This design was run with modified .lib files in place of the original ASAP7 PDK's. Gate delays, capacitances and power were changed (see the excerpt below), so these are not the results of the original ASAP7. The PDK's .lef, .gds and wire RC files are unchanged.

File: config.mk
export PLATFORM = asap7
export DESIGN_NAME = correlate_tmux
export DESIGN_NICKNAME = d
export VERILOG_FILES = /design/src/rtl/correlate_tmux.sv
export SDC_FILE = /design/constraint.sdc
export NUM_CORES = 1
export LEC_CHECK = 0
export BUFFER_PORTS_ARGS = -buffer_cell BUFx2_ASAP7_75t_R
export CAP_MARGIN = 10
export CORE_ASPECT_RATIO = 0.6
export CORE_MARGIN = 1
export CORE_UTILIZATION = 60
export CORNER = TC
export DETAILED_ROUTE_END_ITERATION = 7
export PLACE_DENSITY = 0.82
export SLEW_MARGIN = 10
export SYNTH_ARGS = -nofsm -noshare
export SYNTH_HDL_FRONTEND = slang
export SYNTH_SLANG_ARGS = --single-unit
export TC_NLDM_LIB_FILES = /design/modified/asap7sc7p5t_AO_RVT_TT_nldm_211120.lib /design/modified/asap7sc7p5t_INVBUF_RVT_TT_nldm_220122.lib /design/modified/asap7sc7p5t_OA_RVT_TT_nldm_211120.lib /design/modified/asap7sc7p5t_SIMPLE_RVT_TT_nldm_211120.lib /design/modified/asap7sc7p5t_SEQ_RVT_TT_nldm_220123.lib
File: constraint.sdc
# times in ps, capacitances in fF
create_clock -name clock -period 1010 [get_ports clock]
set_clock_uncertainty 20 [all_clocks]
set_input_delay 50.5 -clock clock [delete_from_list [all_inputs] [get_ports clock]]
set_output_delay 50.5 -clock clock [all_outputs]
set_load 1 [all_outputs]
File: src/rtl/correlate_tmux.sv
// ============================================================================
//  correlate_tmux : time-multiplexed 1-bit complex correlator, TRATE slots
//  Revision: 1.0
// ============================================================================
`default_nettype none

module correlate_tmux #(
    parameter int WIDTH    = 8,
    parameter int TRATE    = 12,
    parameter int TBITS    = 4,
    parameter int SATURATE = 1
) (
    input  logic                    clock,
    input  logic                    reset_n,
    input  logic                    valid_i,
    input  logic                    first_i,
    input  logic                    last_i,
    input  logic                    auto_i,
    input  logic [TBITS-1:0]        taddr_i,
    input  logic                    ai_i,
    input  logic                    aq_i,
    input  logic                    bi_i,
    input  logic                    bq_i,
    output logic                    valid_o,
    output logic [TBITS-1:0]        taddr_o,
    output logic signed [WIDTH-1:0] re_o,
    output logic signed [WIDTH-1:0] im_o,
    output logic                    sat_o
);

    localparam logic [TBITS:0]        C_TRATE = TRATE[TBITS:0];
    localparam logic signed [WIDTH-1:0] C_MAX = {1'b0, {(WIDTH-1){1'b1}}};
    localparam logic signed [WIDTH-1:0] C_MIN = {1'b1, {(WIDTH-1){1'b0}}};

    // Stage 1 registers
    logic             s1_valid_q, s1_valid_d;
    logic             s1_first_q, s1_first_d;
    logic             s1_last_q,  s1_last_d;
    logic [TBITS-1:0] s1_taddr_q, s1_taddr_d;
    logic signed [2:0] s1_re_q, s1_re_d;
    logic signed [2:0] s1_im_q, s1_im_d;

    // Slot state and output registers
    logic signed [WIDTH-1:0] acc_re_q [TRATE];
    logic signed [WIDTH-1:0] acc_re_d [TRATE];
    logic signed [WIDTH-1:0] acc_im_q [TRATE];
    logic signed [WIDTH-1:0] acc_im_d [TRATE];
    logic                    sat_q    [TRATE];
    logic                    sat_d    [TRATE];
    logic                    valid_o_q, valid_o_d;
    logic [TBITS-1:0]        taddr_o_q, taddr_o_d;
    logic signed [WIDTH-1:0] re_o_q, re_o_d;
    logic signed [WIDTH-1:0] im_o_q, im_o_d;
    logic                    sat_o_q, sat_o_d;

    logic signed [WIDTH-1:0] w_base_re, w_base_im, w_new_re, w_new_im;
    logic signed [WIDTH:0]   w_sum_re, w_sum_im;
    logic                    w_ovf_re, w_ovf_im, w_sat_new;

    // Stage 1: step computation; an XOR of sign bits is a product of +/-1 values
    always_comb begin
        s1_valid_d = valid_i && ({1'b0, taddr_i} < C_TRATE);
        s1_first_d = first_i;
        s1_last_d  = last_i;
        s1_taddr_d = taddr_i;
        s1_re_d    = 3'sd0;
        s1_im_d    = 3'sd0;
        if (auto_i) begin
            s1_re_d = ai_i ? -3'sd1 : 3'sd1;
            s1_im_d = aq_i ? -3'sd1 : 3'sd1;
        end else begin
            case ({ai_i ^ bi_i, aq_i ^ bq_i})
                2'b00:   s1_re_d = 3'sd2;
                2'b11:   s1_re_d = -3'sd2;
                default: s1_re_d = 3'sd0;
            endcase
            case ({aq_i ^ bi_i, ai_i ^ bq_i})
                2'b01:   s1_im_d = 3'sd2;
                2'b10:   s1_im_d = -3'sd2;
                default: s1_im_d = 3'sd0;
            endcase
        end
    end

    // Stage 2: single-cycle read-modify-write, so same-slot samples chain at full rate
    always_comb begin
        acc_re_d  = acc_re_q;
        acc_im_d  = acc_im_q;
        sat_d     = sat_q;
        valid_o_d = 1'b0;
        taddr_o_d = taddr_o_q;
        re_o_d    = re_o_q;
        im_o_d    = im_o_q;
        sat_o_d   = sat_o_q;
        w_base_re = s1_first_q ? '0 : acc_re_q[s1_taddr_q];
        w_base_im = s1_first_q ? '0 : acc_im_q[s1_taddr_q];
        w_sum_re  = {w_base_re[WIDTH-1], w_base_re} + {{(WIDTH-2){s1_re_q[2]}}, s1_re_q};
        w_sum_im  = {w_base_im[WIDTH-1], w_base_im} + {{(WIDTH-2){s1_im_q[2]}}, s1_im_q};
        w_ovf_re  = w_sum_re[WIDTH] ^ w_sum_re[WIDTH-1];
        w_ovf_im  = w_sum_im[WIDTH] ^ w_sum_im[WIDTH-1];
        w_new_re  = w_sum_re[WIDTH-1:0];
        w_new_im  = w_sum_im[WIDTH-1:0];
        if (SATURATE != 0 && w_ovf_re) w_new_re = w_sum_re[WIDTH] ? C_MIN : C_MAX;
        if (SATURATE != 0 && w_ovf_im) w_new_im = w_sum_im[WIDTH] ? C_MIN : C_MAX;
        w_sat_new = (s1_first_q ? 1'b0 : sat_q[s1_taddr_q]) | w_ovf_re | w_ovf_im;
        if (s1_valid_q) begin
            acc_re_d[s1_taddr_q] = w_new_re;
            acc_im_d[s1_taddr_q] = w_new_im;
            sat_d[s1_taddr_q]    = w_sat_new;
            if (s1_last_q) begin
                valid_o_d = 1'b1;
                taddr_o_d = s1_taddr_q;
                re_o_d    = w_new_re;
                im_o_d    = w_new_im;
                sat_o_d   = w_sat_new;
            end
        end
    end

    always_ff @(posedge clock) begin
        if (!reset_n) begin
            s1_valid_q <= 1'b0;
            s1_first_q <= 1'b0;
            s1_last_q  <= 1'b0;
            s1_taddr_q <= '0;
            s1_re_q    <= '0;
            s1_im_q    <= '0;
            for (int i = 0; i < TRATE; i++) begin
                acc_re_q[i] <= '0;
                acc_im_q[i] <= '0;
                sat_q[i]    <= 1'b0;
            end
            valid_o_q  <= 1'b0;
            taddr_o_q  <= '0;
            re_o_q     <= '0;
            im_o_q     <= '0;
            sat_o_q    <= 1'b0;
        end else begin
            s1_valid_q <= s1_valid_d;
            s1_first_q <= s1_first_d;
            s1_last_q  <= s1_last_d;
            s1_taddr_q <= s1_taddr_d;
            s1_re_q    <= s1_re_d;
            s1_im_q    <= s1_im_d;
            acc_re_q   <= acc_re_d;
            acc_im_q   <= acc_im_d;
            sat_q      <= sat_d;
            valid_o_q  <= valid_o_d;
            taddr_o_q  <= taddr_o_d;
            re_o_q     <= re_o_d;
            im_o_q     <= im_o_d;
            sat_o_q    <= sat_o_d;
        end
    end

    assign valid_o = valid_o_q;
    assign taddr_o = taddr_o_q;
    assign re_o    = re_o_q;
    assign im_o    = im_o_q;
    assign sat_o   = sat_o_q;

endmodule

`default_nettype wire

File: asap7_excerpts/config.mk
# Excerpt of asap7/config.mk
# The design's config.mk overrides what is set with ?=.
export DONT_USE_CELLS          = *x1p*_ASAP7* *xp*_ASAP7*
export DONT_USE_CELLS          += SDF* ICG*
export PLACE_DENSITY ?= 0.60
export MIN_ROUTING_LAYER       ?= M2
export MIN_CLK_ROUTING_LAYER   ?= M4
export MAX_ROUTING_LAYER       ?= M7
File: asap7_excerpts/tech.lef
# Excerpt of asap7/lef/asap7_tech_1x_201209.lef
LAYER M1
  TYPE ROUTING ;
  DIRECTION VERTICAL ;
  PITCH 0.036 ;
  WIDTH 0.018 ;
END M1
LAYER M2
  TYPE ROUTING ;
  DIRECTION HORIZONTAL ;
  WIDTH 0.018 ;
  PITCH 0.045 0.036 ;
END M2
LAYER M3
  TYPE ROUTING ;
  DIRECTION VERTICAL ;
  PITCH 0.036 ;
  WIDTH 0.018 ;
END M3
LAYER M4
  TYPE ROUTING ;
  DIRECTION HORIZONTAL ;
  PITCH 0.048 ;
  WIDTH 0.024 ;
END M4
LAYER M5
  TYPE ROUTING ;
  DIRECTION VERTICAL ;
  PITCH 0.048 ;
  WIDTH 0.024 ;
END M5
LAYER M6
  TYPE ROUTING ;
  DIRECTION HORIZONTAL ;
  PITCH 0.064 ;
  WIDTH 0.032 ;
END M6
LAYER M7
  TYPE ROUTING ;
  DIRECTION VERTICAL ;
  PITCH 0.064 ;
  WIDTH 0.032 ;
  TYPE ROUTING ;
  DIRECTION VERTICAL ;
END M7
# Excerpt of asap7/lef/asap7sc7p5t_28_R_1x_220121a.lef
SITE asap7sc7p5t
  CLASS CORE ;
  SIZE 0.054 BY 0.270 ;
END asap7sc7p5t
File: asap7_excerpts/setRC.tcl
# Excerpt of asap7/setRC.tcl
# kohm/um and fF/um, for estimates until the routed wires are extracted.
set_layer_rc -layer M2 -resistance 4.62311E-02 -capacitance 1.84542E-01
set_layer_rc -layer M3 -resistance 3.63251E-02 -capacitance 1.53955E-01
set_layer_rc -layer M4 -resistance 2.03083E-02 -capacitance 1.89434E-01
set_layer_rc -layer M5 -resistance 1.93005E-02 -capacitance 1.71593E-01
set_layer_rc -layer M6 -resistance 1.18619E-02 -capacitance 1.76146E-01
set_layer_rc -layer M7 -resistance 1.25311E-02 -capacitance 1.47030E-01
set_wire_rc -signal -resistance 3.23151E-02 -capacitance 1.73323E-01
set_wire_rc -clock -resistance 5.13971E-02 -capacitance 1.44549E-01
File: asap7_excerpts/modified/cells.lib
/* modified .lib: these are not the original PDK's values */
/* Excerpt of the modified library that the flow read. Cells: for some kinds of gate, the type with
   the most instances after synthesis (run 1). Some cells of the worst setup path after synthesis
   (run 1) are included. Delay tables are given for some arcs of that path, cut to the rows and
   columns near its slews and loads. Of an arc's conditions, only those that set its delay on the
   path are kept. Further tables are examples, with their first few index points only. All files
   have the units and conditions of the first. Other cells, attributes and tables are omitted. */
/* /design/modified/asap7sc7p5t_AO_RVT_TT_nldm_211120.lib (modified) */
library (asap7sc7p5t_AO_RVT_TT_nldm_211120) {
  delay_model : table_lookup;
  capacitive_load_unit (1,ff);
  leakage_power_unit : "1pW";
  time_unit : "1ps";
  voltage_unit : "1V";
  input_threshold_pct_fall : 50;
  input_threshold_pct_rise : 50;
  nom_voltage : 0.7;
  output_threshold_pct_fall : 50;
  output_threshold_pct_rise : 50;
  slew_lower_threshold_pct_fall : 10;
  slew_lower_threshold_pct_rise : 10;
  slew_upper_threshold_pct_fall : 90;
  slew_upper_threshold_pct_rise : 90;
  lu_table_template (delay_template_7x7_x1) {
    variable_1 : input_net_transition;
    variable_2 : total_output_net_capacitance;
  }
  cell (AO21x1_ASAP7_75t_R) {
    area : 0.08748;
    leakage_power () {
      value : 74.0131;
    }
    pin (Y) {
      direction : output;
      function : "(A1 * A2) + (B)";
    }
    pin (A1) {
      direction : input;
      capacitance : 0.539344;
    }
    pin (A2) {
      direction : input;
      capacitance : 0.552919;
    }
    pin (B) {
      direction : input;
      capacitance : 0.553615;
    }
  }
  cell (AO32x1_ASAP7_75t_R) {
    area : 0.11664;
    pin (Y) {
      direction : output;
      function : "(A1 * A2 * A3) + (B1 * B2)";
      timing () {
        related_pin : "A3";
        timing_sense : positive_unate;
        timing_type : combinational;
        when : "(A1 * A2 * B1 * !B2)";
        cell_fall (delay_template_7x7_x1) {
          index_1 ("5, 10, 20");
          index_2 ("0.72, 1.44");
          values ( \
            "36.7125, 40.957", \
            "38.4427, 42.6719", \
            "41.7218, 45.9615" \
          );
        }
      }
    }
    pin (A1) {
      direction : input;
      capacitance : 0.487327;
    }
    pin (A2) {
      direction : input;
      capacitance : 0.404366;
    }
    pin (A3) {
      direction : input;
      capacitance : 0.451367;
    }
    pin (B1) {
      direction : input;
      capacitance : 0.429759;
    }
    pin (B2) {
      direction : input;
      capacitance : 0.389099;
    }
  }
}
/* /design/modified/asap7sc7p5t_INVBUF_RVT_TT_nldm_220122.lib (modified) */
library (asap7sc7p5t_INVBUF_RVT_TT_nldm_211120) {
  lu_table_template (delay_template_7x7_x1) {
    variable_1 : input_net_transition;
    variable_2 : total_output_net_capacitance;
  }
  cell (BUFx2_ASAP7_75t_R) {
    area : 0.0729;
    leakage_power () {
      value : 65.4845;
    }
    pin (Y) {
      direction : output;
      function : "A";
    }
    pin (A) {
      direction : input;
      capacitance : 0.443452;
    }
  }
  cell (BUFx3_ASAP7_75t_R) {
    area : 0.08748;
    pin (Y) {
      direction : output;
      function : "A";
      timing () {
        related_pin : "A";
        timing_sense : positive_unate;
        timing_type : combinational;
        cell_rise (delay_template_7x7_x1) {
          index_1 ("10, 20");
          index_2 ("1.44, 2.88, 5.76, 11.52");
          values ( \
            "19.161, 21.8435, 26.5684, 35.3994", \
            "22.8472, 25.5031, 30.1963, 38.9325" \
          );
        }
      }
    }
    pin (A) {
      direction : input;
      capacitance : 0.52256;
    }
  }
  cell (INVx1_ASAP7_75t_R) {
    area : 0.04374;
    leakage_power () {
      value : 38.8807;
    }
    pin (Y) {
      direction : output;
      function : "!A";
    }
    pin (A) {
      direction : input;
      capacitance : 0.446348;
    }
  }
  cell (INVx2_ASAP7_75t_R) {
    area : 0.05832;
    pin (Y) {
      direction : output;
      function : "!A";
      timing () {
        related_pin : "A";
        timing_sense : negative_unate;
        timing_type : combinational;
        cell_rise (delay_template_7x7_x1) {
          index_1 ("20, 40");
          index_2 ("2.88, 5.76");
          values ( \
            "16.1529, 22.6507", \
            "21.891, 30.3142" \
          );
        }
      }
    }
    pin (A) {
      direction : input;
      capacitance : 0.858823;
    }
  }
}
/* /design/modified/asap7sc7p5t_OA_RVT_TT_nldm_211120.lib (modified) */
library (asap7sc7p5t_OA_RVT_TT_nldm_211120) {
  lu_table_template (delay_template_7x7_x1) {
    variable_1 : input_net_transition;
    variable_2 : total_output_net_capacitance;
  }
  power_lut_template (power_template_7x7_x1) {
    variable_1 : input_transition_time;
    variable_2 : total_output_net_capacitance;
  }
  cell (OA211x2_ASAP7_75t_R) {
    area : 0.11664;
    leakage_power () {
      value : 79.223;
    }
    pin (Y) {
      direction : output;
      function : "(A1 * B * C) + (A2 * B * C)";
      timing () {
        related_pin : "A2";
        timing_sense : positive_unate;
        timing_type : combinational;
        cell_fall (delay_template_7x7_x1) {
          index_1 ("20, 40");
          index_2 ("1.44, 2.88, 5.76");
          values ( \
            "42.5943, 47.2998, 54.8601", \
            "50.5203, 55.1674, 62.731" \
          );
        }
      }
      internal_power () {
        related_pin : "C";
        when : "(!A1 * A2 * B)";
        rise_power (power_template_7x7_x1) {
          index_1 ("5, 10");
          index_2 ("1.44, 2.88");
          values ( \
            "0.207994, 0.214826", \
            "0.205816, 0.212802" \
          );
        }
      }
    }
    pin (A1) {
      direction : input;
      capacitance : 0.458806;
    }
    pin (A2) {
      direction : input;
      capacitance : 0.485894;
    }
    pin (B) {
      direction : input;
      capacitance : 0.370183;
    }
    pin (C) {
      direction : input;
      capacitance : 0.380187;
    }
  }
}
/* /design/modified/asap7sc7p5t_SIMPLE_RVT_TT_nldm_211120.lib (modified) */
library (asap7sc7p5t_SIMPLE_RVT_TT_nldm_211120) {
  lu_table_template (delay_template_7x7_x1) {
    variable_1 : input_net_transition;
    variable_2 : total_output_net_capacitance;
  }
  power_lut_template (power_template_7x7_x1) {
    variable_1 : input_transition_time;
    variable_2 : total_output_net_capacitance;
  }
  cell (AND2x2_ASAP7_75t_R) {
    area : 0.08748;
    leakage_power () {
      value : 101.854;
    }
    pin (Y) {
      direction : output;
      function : "(A * B)";
      timing () {
        related_pin : "A";
        timing_sense : positive_unate;
        timing_type : combinational;
        cell_rise (delay_template_7x7_x1) {
          index_1 ("5, 10, 20");
          index_2 ("1.44, 2.88, 5.76");
          values ( \
            "15.8935, 18.8242, 23.9161", \
            "16.8842, 19.8061, 24.9176", \
            "18.7724, 21.6893, 26.7878" \
          );
        }
      }
    }
    pin (A) {
      direction : input;
      capacitance : 0.362494;
    }
    pin (B) {
      direction : input;
      capacitance : 0.394741;
    }
  }
  cell (FAx1_ASAP7_75t_R) {
    area : 0.20412;
    leakage_power () {
      value : 146.41;
    }
    pin (CON) {
      direction : output;
      function : "(!A * !B) + (!A * !CI) + (!B * !CI)";
      timing () {
        related_pin : "CI";
        timing_sense : negative_unate;
        timing_type : combinational;
        when : "(!A * B)";
        cell_rise (delay_template_7x7_x1) {
          index_1 ("40, 80, 160");
          index_2 ("0.72, 1.44");
          values ( \
            "31.5465, 38.0748", \
            "41.1318, 49.9263", \
            "54.3946, 65.8619" \
          );
        }
      }
    }
    pin (SN) {
      direction : output;
      function : "(A * B * !CI) + (A * !B * CI) + (!A * B * CI) + (!A * !B * !CI)";
    }
    pin (A) {
      direction : input;
      capacitance : 1.84523;
    }
    pin (B) {
      direction : input;
      capacitance : 2.01668;
    }
    pin (CI) {
      direction : input;
      capacitance : 1.5094;
    }
  }
  cell (NAND2x1_ASAP7_75t_R) {
    area : 0.08748;
    leakage_power () {
      value : 41.056;
    }
    pin (Y) {
      direction : output;
      function : "(!A) + (!B)";
      timing () {
        related_pin : "A";
        timing_sense : negative_unate;
        timing_type : combinational;
        cell_fall (delay_template_7x7_x1) {
          index_1 ("10, 20, 40");
          index_2 ("0.72, 1.44, 2.88");
          values ( \
            "8.81233, 10.9406, 15.108", \
            "10.6367, 13.1409, 17.5877", \
            "13.2224, 16.3091, 21.5071" \
          );
        }
      }
      internal_power () {
        related_pin : "B";
        rise_power (power_template_7x7_x1) {
          index_1 ("5, 10");
          index_2 ("0.72, 1.44");
          values ( \
            "0.213285, 0.221769", \
            "0.204894, 0.211541" \
          );
        }
      }
    }
    pin (A) {
      direction : input;
      capacitance : 0.821852;
    }
    pin (B) {
      direction : input;
      capacitance : 0.821975;
    }
  }
  cell (NOR2x1_ASAP7_75t_R) {
    area : 0.08748;
    leakage_power () {
      value : 39.3901;
    }
    pin (Y) {
      direction : output;
      function : "(!A * !B)";
      timing () {
        related_pin : "A";
        timing_sense : negative_unate;
        timing_type : combinational;
        cell_rise (delay_template_7x7_x1) {
          index_1 ("5, 10, 20");
          index_2 ("0.72, 1.44, 2.88");
          values ( \
            "7.88173, 10.2644, 14.9582", \
            "9.15863, 11.5601, 16.2783", \
            "11.186, 13.8582, 18.6017" \
          );
        }
      }
    }
    pin (A) {
      direction : input;
      capacitance : 0.951292;
    }
    pin (B) {
      direction : input;
      capacitance : 0.966321;
    }
  }
  cell (OR3x1_ASAP7_75t_R) {
    area : 0.08748;
    leakage_power () {
      value : 42.4782;
    }
    pin (Y) {
      direction : output;
      function : "(A) + (B) + (C)";
    }
    pin (A) {
      direction : input;
      capacitance : 0.621084;
    }
    pin (B) {
      direction : input;
      capacitance : 0.580715;
    }
    pin (C) {
      direction : input;
      capacitance : 0.581015;
    }
  }
  cell (OR5x1_ASAP7_75t_R) {
    area : 0.11664;
    pin (Y) {
      direction : output;
      function : "(A) + (B) + (C) + (D) + (E)";
      timing () {
        related_pin : "A";
        timing_sense : positive_unate;
        timing_type : combinational;
        cell_fall (delay_template_7x7_x1) {
          index_1 ("20, 40, 80");
          index_2 ("0.72, 1.44");
          values ( \
            "33.3196, 37.1359", \
            "37.8542, 41.5277", \
            "45.4253, 49.325" \
          );
        }
      }
    }
    pin (A) {
      direction : input;
      capacitance : 0.542494;
    }
    pin (B) {
      direction : input;
      capacitance : 0.49315;
    }
    pin (C) {
      direction : input;
      capacitance : 0.491406;
    }
    pin (D) {
      direction : input;
      capacitance : 0.492068;
    }
    pin (E) {
      direction : input;
      capacitance : 0.531241;
    }
  }
  cell (XNOR2x2_ASAP7_75t_R) {
    area : 0.16038;
    leakage_power () {
      value : 189.23;
    }
    pin (Y) {
      direction : output;
      function : "(A * B) + (!A * !B)";
      timing () {
        related_pin : "B";
        timing_sense : negative_unate;
        timing_type : combinational;
        when : "!A";
        cell_fall (delay_template_7x7_x1) {
          index_1 ("10, 20, 40");
          index_2 ("1.44, 2.88");
          values ( \
            "31.6957, 34.9179", \
            "34.032, 37.2759", \
            "37.524, 40.7636" \
          );
        }
      }
    }
    pin (A) {
      direction : input;
      capacitance : 0.826757;
    }
    pin (B) {
      direction : input;
      capacitance : 0.799296;
    }
  }
}
/* /design/modified/asap7sc7p5t_SEQ_RVT_TT_nldm_220123.lib (modified) */
library (asap7sc7p5t_SEQ_RVT_TT_nldm_220123) {
  lu_table_template (delay_template_7x7) {
    variable_1 : input_net_transition;
    variable_2 : total_output_net_capacitance;
  }
  power_lut_template (passive_power_template_7x1) {
    variable_1 : input_transition_time;
  }
  cell (DFFHQNx1_ASAP7_75t_R) {
    area : 0.2916;
    leakage_power () {
      value : 133.247;
    }
    pin (QN) {
      direction : output;
      function : "IQN";
      timing () {
        related_pin : "CLK";
        timing_sense : non_unate;
        timing_type : rising_edge;
        cell_rise (delay_template_7x7) {
          index_1 ("5, 10, 20");
          index_2 ("0.72, 1.44");
          values ( \
            "53.4496, 59.0047", \
            "55.4169, 60.9783", \
            "59.1313, 64.6943" \
          );
        }
      }
    }
    pin (CLK) {
      direction : input;
      capacitance : 0.488978;
      internal_power () {
        when : "(!D * !QN)";
        fall_power (passive_power_template_7x1) {
          index_1 ("5, 10, 20");
          values ( \
            "0.734511, 0.730118, 0.722568" \
          );
        }
      }
    }
    pin (D) {
      direction : input;
      capacitance : 0.575587;
    }
    ff (IQN,IQNN) {
      clocked_on : "CLK";
      next_state : "!D";
    }
  }
}
Results with the modified .lib:
==> Word-level counts from Yosys, hierarchy flattened <==
Cells that the tools add are included.
{ "totals": {"reg_bits": 239, "latchBits": 0, "ramBits": 0, "romBits": 0, "inputBits": 14, "out_inout_bits": 22, "word_cells": 99, "n_memories": 0} }
{ "op_classes": {"addsub": 2, "mul": 0, "div_mod_pow": 0, "order_cmp": 3, "eq_ne": 3, "shift": 0, "mux": 30, "n_bitwise": 9, "reduce_logical": 5} }
{ "op_table": {"columns": ["op", "count"], "rows": [
  ["bitwise mux 96 bit", 2],
  ["2-to-1 mux 8 bit", 11],
  ["binary-select mux 8 bit (select 4 bit)", 2],
  ["demux 8 bit (select 4 bit)", 1],
  ["adder 8 x 3 -> 9 bit", 2],
  ["bitwise mux 12 bit", 1],
  ["2-to-1 mux 3 bit", 4],
  ["one-hot mux 3 bit (2 select lines)", 2],
  ["XOR 1 bit", 6],
  [">= comparator 5 bit (second input constant)", 1],
  ["less-than comparator 5 x 1 -> 1 bit (second input constant)", 1],
  ["2-to-1 mux 1 bit", 5],
  ["NOT 4 -> 5 bit", 1],
  ["binary-select mux 1 bit (select 4 bit)", 1],
  ["demux 1 bit (select 4 bit)", 1],
  ["equality test 2 bit (second input constant)", 2],
  ["less-than comparator 4 bit (second input constant)", 1],
  ["AND reduction 2 bit", 2],
  ["equality test 2 x 1 -> 1 bit (second input constant)", 1],
  ["logical AND 1 bit", 2],
  ["logical NOT 2 bit", 1],
  ["OR 1 bit", 2]
]} }

==> Depth between registers and ports, before layout <==
Gate-level depths: netlist (run 1).
{ "logic_depth": {"ltp_word": 10, "depth_mapped": 24, "ltp_nobuf": 15} }

==> Worst setup path before layout (run 1) <==
OpenSTA, ideal clock, no wires.
{ "synth_path": {"path_type": "reg-to-reg", "from": "register s1_taddr_q[1]", "to": "register sat_q[10] in the netlist's numbering", "setup_time_ps": 6.3, "t_arrival_ps": 815.7, "required_ps": 983.7, "slack_ps": 168.0, "path_stages_with_launch": 25, "n_path_buf": 10, "period_less_slack_ps": 842.0, "cell_sequence": "DFFHQNx1 BUFx6f BUFx12f BUFx12f BUFx3 BUFx2 BUFx2 BUFx2 BUFx2 NAND2x1 OA211x2 OR3x1 AO32x1 NAND2x1 FAx1 FAx1 INVx1 OR5x1 AO21x1 INVx2 XNOR2x2 OR4x1 BUFx2 OA211x2 BUFx2"} }
{ "synth_between": {"elab_chain_len": 10, "word_cells_on_any_way": 25, "cone_classes": "2 x add/sub; 2 x order compare; 15 x mux; 5 x bitwise; 1 x reduce/logical"} }
{ "synth_lines": {"columns": ["item", "line_no", "text"], "rows": [
  ["start: declaration", "39", "logic [TBITS-1:0] s1_taddr_q, s1_taddr_d;"],
  ["start signal: assignment", "142", "s1_taddr_q <= s1_taddr_d;"],
  ["NOT 4 -> 5 bit (implied by the code) (*)", null, null],
  ["binary-select mux 8 bit (select 4 bit)", "95", "w_base_re = s1_first_q ? '0 : acc_re_q[s1_taddr_q];"],
  ["2-to-1 mux 8 bit (implied by the code) (2 in series)", "95", null],
  ["2-to-1 mux 8 bit", "95", null],
  ["adder 8 x 3 -> 9 bit", "97", "w_sum_re = {w_base_re[WIDTH-1], w_base_re} + {{(WIDTH-2){s1_re_q[2]}}, s1_re_q};"],
  ["XOR 1 bit", "99", "w_ovf_re = w_sum_re[WIDTH] ^ w_sum_re[WIDTH-1];"],
  ["OR 1 bit (2 in series)", "105", "w_sat_new = (s1_first_q ? 1'b0 : sat_q[s1_taddr_q]) | w_ovf_re | w_ovf_im;"],
  ["bitwise mux 12 bit (*)", "109", "sat_d[s1_taddr_q] = w_sat_new;"],
  ["end signal: assignment", "147", "sat_q <= sat_d;"],
  ["end: declaration", "48", "logic sat_q [TRATE];"]
]} }
Mark *: on every way between the ends. The rest lies on a longest branch, timed or not. The select of a mux whose other input is x is not followed.
A chain may end at the register's enable or synchronous reset.

==> Final worst setup path (run 1) <==
{ "layout_path": {"from": "register s1_taddr_q[1]", "to": "register acc_im_q[74] in the netlist's numbering"} }
{ "layout_between": {"elab_chain_len": 9, "word_cells_on_any_way": 15, "cone_classes": "1 x add/sub; 2 x order compare; 9 x mux; 2 x bitwise; 1 x reduce/logical"} }
{ "layout_lines": {"columns": ["item", "line_no", "text"], "rows": [
  ["NOT 4 -> 5 bit (implied by the code) (*)", "96, 108", null],
  ["binary-select mux 8 bit (select 4 bit)", "96", "w_base_im = s1_first_q ? '0 : acc_im_q[s1_taddr_q];"],
  ["2-to-1 mux 8 bit (implied by the code) (2 in series)", "96", null],
  ["2-to-1 mux 8 bit", "96", null],
  ["adder 8 x 3 -> 9 bit", "98", "w_sum_im = {w_base_im[WIDTH-1], w_base_im} + {{(WIDTH-2){s1_im_q[2]}}, s1_im_q};"],
  ["2-to-1 mux 8 bit / XOR 1 bit (equally long branches)", "104, 100", null],
  ["2-to-1 mux 8 bit", "104", "if (SATURATE != 0 && w_ovf_im) w_new_im = w_sum_im[WIDTH] ? C_MIN : C_MAX;"],
  ["bitwise mux 96 bit (*)", "108", "acc_im_d[s1_taddr_q] = w_new_im;"],
  ["end signal: assignment", "146", "acc_im_q <= acc_im_d;"],
  ["end: declaration", "46", "logic signed [WIDTH-1:0] acc_im_q [TRATE];"]
]} }
Marked as above.

==> The excerpt's cells in the synthesized netlist (run 1) <==
{ "synth_cell_usage": {"columns": ["cell_type", "count", "area_um2"], "rows": [
  ["OA211x2", 288, 33.592],
  ["BUFx2", 278, 20.266],
  ["NAND2x1", 263, 23.007],
  ["DFFHQNx1", 238, 69.401],
  ["INVx1", 139, 6.080],
  ["AO21x1", 80, 6.998],
  ["OR3x1", 47, 4.112],
  ["BUFx3", 37, 3.237],
  ["AND2x2", 29, 2.537],
  ["XNOR2x2", 20, 3.208],
  ["AO32x1", 13, 1.516],
  ["NOR2x1", 11, 0.962],
  ["OR5x1", 4, 0.467],
  ["FAx1", 3, 0.612],
  ["INVx2", 3, 0.175],
  ["other types (23)", 164, 18.881],
  ["all cells", 1617, 195.051]
]} }

==> Slew, load and delay along the worst setup path after synthesis (run 1) <==
OpenSTA, ideal clock, no wires.
{ "synth_launch": {"path_type": "reg-to-reg", "launch_clk_at_ps": 0.0} }
{ "synth_path_arcs": {"columns": ["cell_type", "pins", "edges", "input_slew_ps", "fanout", "output_load_fF", "arc_delay_ps", "out_arrival_ps"], "rows": [
  ["DFFHQNx1", "CLK to QN", "rise to rise", 0.0, 1, 1.00, 53.6, 53.6],
  ["BUFx6f", "A to Y", "rise to rise", 23.4, 10, 8.55, 28.1, 81.7],
  ["BUFx12f", "A to Y", "rise to rise", 19.1, 10, 9.34, 24.1, 105.8],
  ["BUFx12f", "A to Y", "rise to rise", 13.9, 10, 7.25, 21.1, 126.9],
  ["BUFx3", "A to Y", "rise to rise", 11.9, 10, 4.89, 25.8, 152.8],
  ["BUFx2", "A to Y", "rise to rise", 20.8, 10, 4.77, 33.3, 186.0],
  ["BUFx2", "A to Y", "rise to rise", 27.8, 10, 6.55, 39.5, 225.5],
  ["BUFx2", "A to Y", "rise to rise", 36.4, 10, 5.60, 40.1, 265.6],
  ["BUFx2", "A to Y", "rise to rise", 32.1, 10, 6.08, 39.8, 305.4],
  ["NAND2x1", "A to Y", "rise to fall", 34.3, 1, 0.36, 11.0, 316.5],
  ["OA211x2", "B to Y", "fall to fall", 11.1, 1, 0.58, 41.4, 357.9],
  ["OR3x1", "B to Y", "fall to fall", 15.0, 1, 0.45, 23.9, 381.7],
  ["AO32x1", "A3 to Y", "fall to fall", 8.8, 1, 0.82, 38.6, 420.4],
  ["NAND2x1", "B to Y", "fall to rise", 15.5, 1, 2.02, 17.5, 437.9],
  ["FAx1", "B to CON", "rise to fall", 28.1, 3, 3.72, 43.5, 481.4],
  ["FAx1", "CI to CON", "fall to rise", 63.9, 2, 1.25, 43.0, 524.4],
  ["INVx1", "A to Y", "rise to fall", 57.8, 4, 2.30, 27.5, 551.8],
  ["OR5x1", "A to Y", "fall to fall", 30.9, 2, 1.11, 37.8, 589.6],
  ["AO21x1", "A2 to Y", "fall to fall", 16.1, 6, 3.35, 39.3, 628.9],
  ["INVx2", "A to Y", "fall to rise", 33.6, 3, 2.90, 20.1, 649.0],
  ["XNOR2x2", "B to Y", "rise to fall", 23.1, 2, 1.53, 34.8, 683.8],
  ["OR4x1", "B to Y", "fall to fall", 11.0, 4, 1.90, 35.1, 718.9],
  ["BUFx2", "A to Y", "fall to fall", 18.9, 10, 4.92, 33.7, 752.6],
  ["OA211x2", "A2 to Y", "fall to fall", 23.6, 1, 0.44, 40.8, 793.3],
  ["BUFx2", "A to Y", "fall to fall", 14.5, 1, 0.57, 22.4, 815.7]
]} }
{ "synth_capture": {"t_arrival_ps": 815.7, "required_ps": 983.7, "slack_ps": 168.0} }

Results with the modified .lib:
==> out/metrics.csv, run 1 <==
metric,value,unit
outcome,"complete, no violations",
synth-simple-area-share,18.9,%
synth_area_leader_cell,DFFHQNx1,
crit_family,compound AO/OA/AOI/OAI gates,
crit_fanout,43,
cp_num_buf_inv,3,
fp.dieH,16.0,µm
async_reset_ff_share,0,%
synth_compound_area_share,27.0,%
dieArea,404,µm²
grt_max_degree,159,
maxCapViolCount,0,
multi_input_area,94.0,µm²
synth_common_cells,"OA211x2, BUFx2, NAND2x1",
ys_seq_area_share,35.6,%
ant_nets,0,
synth-seq-cells,238,
finalSetupViolations,0,
portBuffers,35,
io_pins,36,
fin_cells,1492,
viasPerCell,8.74,
gp_congestion,0.606,
slew_headroom,26.8,%
synthAdderAreaFrac,0.314,%
syn-cell-area,195,µm²
fin_crit,857,ps
p_seq_share,47.8,%
crit_required,1063,ps
synth.avg_cell_area,0.121,µm²
grt_pass1_wl,6.09,mm
gr-total-overflow,0,
min_path_type,in2reg,
vias,13000,
syn_nets,1634,
power_frac_comb,13.5,%
rsz0062_at_grt,false,
leakagePower,96.0,nW
hold_viol_final,0,
clockBufferDepth,3,
drt-initial-drc-count,479,
maxSlewViolCount,0,
start_util,61.0,%
syn2layout_area_growth,-5.27,%
min_period_over_period,84.9,%
die_x,25.3,µm
n_antenna_cell,0,
dpl.hpwl,2.50,mm
ctsHtreeMaxLevel,1,
yosysUniqueCellTypes,38,
final.fill_count,1565,
clk_latency,93,ps
cp_cell_sequence,BUFx3 -> NAND2x1 -> OA211x2 -> OR3x1 -> AND3x1 -> OAI21x1 -> OR2x2 -> FAx1 -> FAx1 -> INVx1 -> AND5x1 -> AO21x1 -> INVx2 -> XNOR2x1 -> AO21x1 -> OA211x2,
critPathSlowestCell,DFFHQNx3,
dr.pass1.iters,6,
nNetsFinal,1400,
cp_data_arrival_time,910,ps
cts-root-buf,BUFx8,
p_clk_share,38.7,%
tightestPinTransition,234,ps
clock.fmax,1170,MHz
wl_per_cell,2.69,µm
syn_inst,1617,
cts-buffers-inserted,15,
cts_setup_buffers,0,
end_kind,flop,
vdd_ir_drop_max,1640,µV
synth_top_area_share,35.6,%
drc,0,
routed_wl,4.02,mm
switching_share,20.3,%
power.switching,0.000157,W
synthMostInstantiatedCell,OA211x2,
cts_resized,0,
grt_pass1_vias,11200,
yosys_most_used_dff,DFFHQNx1,
seqCellArea,69.4,µm²
final_layout_size_suffix_gt1_share,38.1,%
synthXorXnorAreaFrac,1.99,%
rows,51,
cts_tree,built,
crit_type,reg2reg,
grtUsageTotal,11.6,%
slowest_delay,141,ps
core-area,320,µm²
worstSetupStartpointType,flop,
setup_tns,0,ps
synth_comb_area_leader,compound AO/OA/AOI/OAI gates,
clk_pin_slew,19,ps
synthTopCellsByArea,"DFFHQNx1, OA211x2, NAND2x1, BUFx2, AO21x1",
cellPowerDensity,4190,nW/µm²
place_inst,1438,
p_int,0.000617,W
yosysWarnings,1,
clkSinkCount,238,
-- path summary, 6_finish.rpt --
kind	from	end	slack, ps	cells past startpoint
worst min-delay path	bq_i	s1_re_q[2]	3	4
worst max register to register	s1_taddr_q[1]	acc_im_q[74]	153	16
worst min register to register	acc_im_q[64]	acc_im_q[64]	59	2
worst max-delay path	s1_taddr_q[1]	acc_im_q[74]	153	16
-- layout by cell type, fill, tap and decap left out, drive strengths merged --
master and n:
AND5 1, OR4 12, OA211 288, OA21 42
OR5 4, DFFHQN 238, NAND3 2, AND3 7
INV 145, AOI21 19, AO31 3, XOR2 2
NAND2 263, AND2 29, XNOR2 22, OR3 47
OR2 34, AO221 1, AO211 1, NOR2 11
OA33 1, AO21 81, OA31 1, NOR3 3
AO32 13, BUF 94, FA 3, OAI21 18
AO22 3, CKINVDC 2
-- power groups by stage --
stage / clock network (W) / logic (W) / registers, W
after floorplan: 0 / 0.000103 / 0.000381
final: 0.000299 / 0.000105 / 0.000370
after detailed placement: 0 / 0.0000993 / 0.000383
after global placement: 0 / 0.0000984 / 0.000383
after global routing: 0.000307 / 0.000108 / 0.000369
after CTS: 0.000299 / 0.000103 / 0.000371
-- sequential cells by signal, summed over array words and instances (netlist names) --
name	flops
s1_re_q	3
taddr_o	4
re_o	8
valid_o	1
s1_last_q	1
s1_valid_q	1
sat_q	12
s1_im_q	2
acc_im_q	96
acc_re_q	96
s1_first_q	1
sat_o	1
im_o	8
s1_taddr_q	4
-- logic make-up (layout without fill, tap and decap cells) --
group                      Yosys count  after routing
DFF                                238            238
xor gates and xnor gates            24             24
adders and majority gates            3              3
and+or+nand+nor                    413            413
AOI/OAI and AO/OA                  471            471
buffers and inverters              468            241
-- stage by stage --
stage                     util, %  power (W)  cell area (µm²)  worst slack, ps  hold slack, ps
after floorplan                 -   0.000484              195              168            32.1
after global placement       55.1   0.000482              176              191            47.3
after detailed placement     55.1   0.000483              176              178            47.1
after CTS                    57.7   0.000772              184              170            2.61
after global routing         57.8   0.000784              185              131            1.75
final                        57.8   0.000774              185              153            3.47
-- worst min-delay path, delay by kind of cell --
kind	cells	cell delay (ps)
xor gates and xnor gates	1	25
buffers and inverters	1	18
and+or+nand+nor	1	15
AOI/OAI and AO/OA	1	23
-- cell type report --
type	count	share of cell area (%)
clock buffers	19	2.80
clock inverters	5	0.466
inverters	142	3.39
multi-input cells	911	50.9
flip-flops and latches	238	37.6
well taps	102	1.61
repair buffers	75	3.28
-- metal layers --
metal  wire length, µm  GRT usage, %  part of all wire (%)
M2                1600          32.0                    40
M3                1670          19.6                    41
M4                 707          4.61                    18
M5                  40         0.937                   1.0
M6                   0             0                     0
M7                   0             0                     0
-- repair_timing --
item / 4_1_cts / 5_1_grt
hold buffers: 29 / 0
endpoints found under the hold margin: 12 / 0
endpoints found under the setup margin: 0 / 0
No activity file was read; power rests on OpenSTA's default activity.
==> inputs of run 2 (changes only) <==
clock period = 840 ps   (was 1010 ps; I/O delays follow)
Results with the modified .lib:
==> out/metrics.csv, run 2 (same netlist as run 1, synthesis figures left out) <==
metric,value,unit
critPathSlowestCell,OA211x2,
reg_top3,"acc_im_q x96, acc_re_q x96, sat_q x12",
leakagePower,97.4,nW
crit_fanout,55,
layout_common_cells,"OA211x2, NAND2x1, DFFHQNx1",
crit_required,900,ps
cts_tree,built,
drc,0,
syn2layout_area_growth,-4.01,%
end_kind,flop,
final_layout_size_suffix_gt1_share,38.7,%
clkSinkCount,238,
grtUsageTotal,11.8,%
finalSetupViolations,0,
core-area,320,µm²
setup_tns,0,ps
io_pins,36,
cts_setup_buffers,0,
power,0.000997,W
cellPowerDensity,5330,nW/µm²
cts-root-buf,BUFx8,
wl_per_cell,2.67,µm
dieArea,404,µm²
routed_wl,4.02,mm
layout_commonest_cell,OA211x2,
worstSetupStartpointType,flop,
cp_cell_sequence,BUFx3 -> OA211x2 -> OR3x1 -> AO32x1 -> AO22x2 -> AO31x2 -> AO22x2 -> AO21x1 -> AND2x2 -> FAx1 -> BUFx3 -> NOR2x1 -> AO21x1 -> OA211x2,
vdd_ir_drop_max,2580,µV
min_path_type,in2reg,
grt_pass1_wl,6.20,mm
place_area,177,µm²
final_util,58.6,%
n_antenna_cell,0,
hold_viol_final,0,
outcome,finished with violations,
hold_slack,1.39,ps
ctsHtreeMaxLevel,1,
fin_area,187,µm²
ant_nets,0,
vias,13200,
slowest_delay,86,ps
die_x,25.3,µm
rsz0062_at_grt,false,
clockBufferDepth,3,
clock.fmax,1330,MHz
maxSlewViolCount,14,
nNetsFinal,1413,
rows,51,
cp_data_arrival_time,813,ps
min_period_over_period,89.7,%
drt-initial-drc-count,543,
viasPerCell,8.75,
cts-buffers-inserted,15,
fp.dieH,16.0,µm
dr.pass1.iters,5,
crit_type,reg2reg,
start_util,61.0,%
tightestPinTransition,323,ps
clk_pin_slew,19,ps
gr-total-overflow,0,
slew_headroom,-1.06,%
cts_resized,0,
violations,max-slew violations,
dpl.hpwl,2.51,mm
maxCapViolCount,0,
portBuffers,35,
gp_congestion,0.607,
grt_max_degree,135,
fin_crit,753,ps
clk_latency,94,ps
cts.hold.buffers_added,40,
grt_pass1_vias,11400,
## run 2: through the flow
stage / std cells / setup slack [ps]
after global routing: 1506 / 61.8
after CTS: 1506 / 102
final: 1506 / 86.6
after floorplan: 1617 / 3.09
after global placement: 1441 / 116
after detailed placement: 1441 / 104
## run 2: critical path, delay by kind of cell, from the launching register on
family,cells,cell delay [ps]
fa+ha+maj,1,20
compound gates,8,411
flops,1,71
simple gates,3,92
buf+inv,2,116
## run 2: final cells by class
type,instances,area [µm²]
clock buffer,21,6.42
tap,102,2.97
timing repair buffer,88,6.87
clock inverter,4,1.28
fill,1475,133
sequential,238,69.4
multi-input combinational,911,94.0
inverter,142,6.25
## run 2: worst paths after layout
| kind | startpoint | end | slack [ps] | depth (start not counted) |
|---|---|---|---|---|
| max reg2reg | s1_taddr_q[0] | acc_re_q[30] | 87 | 14 |
| max | s1_taddr_q[0] | acc_re_q[30] | 87 | 14 |
| min | first_i | s1_first_q | 1 | 5 |
| min reg2reg | acc_im_q[32] | acc_im_q[32] | 60 | 2 |
## run 2: where the power goes
group	switching [W]	internal, W	total [W]
logic	0.0000655	0.0000640	0.000129
clock network	0.000123	0.000302	0.000425
registers	0.00000422	0.000439	0.000443
## run 2: layer usage
layer | vias up | track usage (%) | part of all wire [%] | wire, µm
M4 | 61 | 4.69 | 18 | 735
M6 | 0 | 0 | 0 | 0
M2 | 7142 | 31.8 | 38 | 1540
M3 | 1145 | 20.2 | 42 | 1690
M5 | 0 | 1.25 | 1.4 | 55
M1 | 4834 | - | - | -
M7 | - | 0 | 0 | 0
==> inputs of run 3 (changes only) <==
==> constraint.sdc (replaced) <==
# times in ps, capacitances in fF
create_clock -name clock -period 840 [get_ports clock]
set_clock_uncertainty 20 [all_clocks]
set_input_delay 84 -clock clock [delete_from_list [all_inputs] [get_ports clock]]
set_output_delay 84 -clock clock [all_outputs]
set_load 1 [all_outputs]
Results with the modified .lib:
==> out/metrics.csv, run 3 (same netlist as run 1, synthesis figures left out) <==
metric,value,unit
start_util,61.0,%
n_antenna_cell,0,
final_layout_size_suffix_gt1_share,37.4,%
layout_commonest_cell,OA211x2,
cellPowerDensity,5080,nW/µm²
vdd_ir_drop_max,1770,µV
fin_crit,776,ps
rows,51,
dr.pass1.iters,4,
grt_pass1_wl,6.02,mm
grtUsageTotal,11.4,%
cp_data_arrival_time,837,ps
maxSlewViolCount,0,
layout_common_cells,"OA211x2, NAND2x1, DFFHQNx1",
rsz0062_at_grt,false,
dieArea,404,µm²
clk_pin_slew,20,ps
cp_cell_sequence,BUFx6f -> OA211x2 -> OR3x1 -> AO32x1 -> AO22x2 -> AO31x2 -> AO22x2 -> AO21x1 -> AND2x2 -> FAx1 -> BUFx3 -> NOR2x1 -> AO21x1 -> OA211x2,
crit_type,reg2reg,
core-area,320,µm²
crit_required,901,ps
dpl.hpwl,2.50,mm
ant_nets,0,
cts_resized,0,
min_period_over_period,92.4,%
hold_viol_final,0,
clkSinkCount,238,
place_inst,1442,
ctsHtreeMaxLevel,1,
die_x,25.3,µm
vias,13000,
clk_latency,92,ps
portBuffers,35,
tightestPinTransition,244,ps
maxCapViolCount,0,
setup_tns,0,ps
routed_wl,3.94,mm
critPathSlowestCell,DFFHQNx3,
io_pins,36,
ff2ff_setup_slack,64,ps
syn2layout_area_growth,-6.05,%
crit_fanout,92,
final.fill_count,1554,
fin_cells,1477,
end_kind,flop,
crit_family,compound AO/OA/AOI/OAI gates,
cts_tree,built,
min_path_type,in2reg,
slowest_delay,88,ps
outcome,"complete, no violations",
clock.fmax,1290,MHz
viasPerCell,8.78,
clockBufferDepth,3,
gr-total-overflow,0,
grt_max_degree,108,
fp.dieH,16.0,µm
worstSetupStartpointType,flop,
cts-buffers-inserted,15,
finalSetupViolations,0,
reg_top3,"acc_im_q x96, acc_re_q x96, sat_q x12",
drc,0,
drt-initial-drc-count,420,
cp_num_buf_inv,2,
wl_per_cell,2.66,µm
final_util,57.3,%
grt_pass1_vias,11200,
cts-root-buf,BUFx8,
nNetsFinal,1384,
leakagePower,95.2,nW
gp_congestion,0.619,
slew_headroom,23.8,%
-- run 3: worst paths after layout --
check,depth (start not counted),to,start
worst min register to register,2,acc_im_q[32],acc_im_q[32]
worst max register to register,14,acc_re_q[30],s1_taddr_q[1]
worst max-delay path,14,acc_re_q[30],s1_taddr_q[1]
worst min-delay path,3,s1_re_q[1],ai_i
-- run 3: metrics by stage --
step                      setup slack, ps  hold WS [ps]  total power (W)  instance area, µm²
after global placement                116          58.2         0.000580                 177
after detailed placement              101          58.1         0.000581                 177
after global routing                 51.8          3.41         0.000944                 183
after CTS                            99.0          1.60         0.000930                 183
after floorplan                      3.09          55.9         0.000582                 195
final                                63.7          2.53         0.000931                 183
-- run 3: cell type report --
cell class,count,area [µm²],share of cell area (%)
repair buffers,59,4.65,2.54
multi-input cells,911,94.0,51.3
clock inverters,2,0.437,0.239
inverters,142,6.25,3.41
well taps,102,2.97,1.62
flip-flops and latches,238,69.4,37.9
clock buffers,23,5.48,2.99
-- run 3: what timing repair did --
action	4_1_cts	5_1_grt
setup buffers	0	0
hold endpoints to repair	8	1
hold buffers	9	1
-- run 3: worst register-to-register path, delay by kind of cell (launching register included) --
kind	cells	stage delay, ps
buffers and inverters	2	89
and+or+nand+nor	3	93
DFF	1	88
adders and majority gates	1	20
AOI/OAI and AO/OA	8	456
-- run 3: metal layers --
metal | vias up | global-route usage, % | wire length [µm]
M7 | - | 0 | 0
M6 | 0 | 0 | 0
M5 | 0 | 0.917 | 40
M4 | 51 | 4.76 | 690
M3 | 1030 | 19.4 | 1660
M2 | 7116 | 30.9 | 1540
M1 | 4776 | - | -
-- run 3: where the power goes --
group / switching [W] / internal [W]
clock network: 0.000119 / 0.000245
logic: 0.0000643 / 0.0000607
registers: 0.00000422 / 0.000439
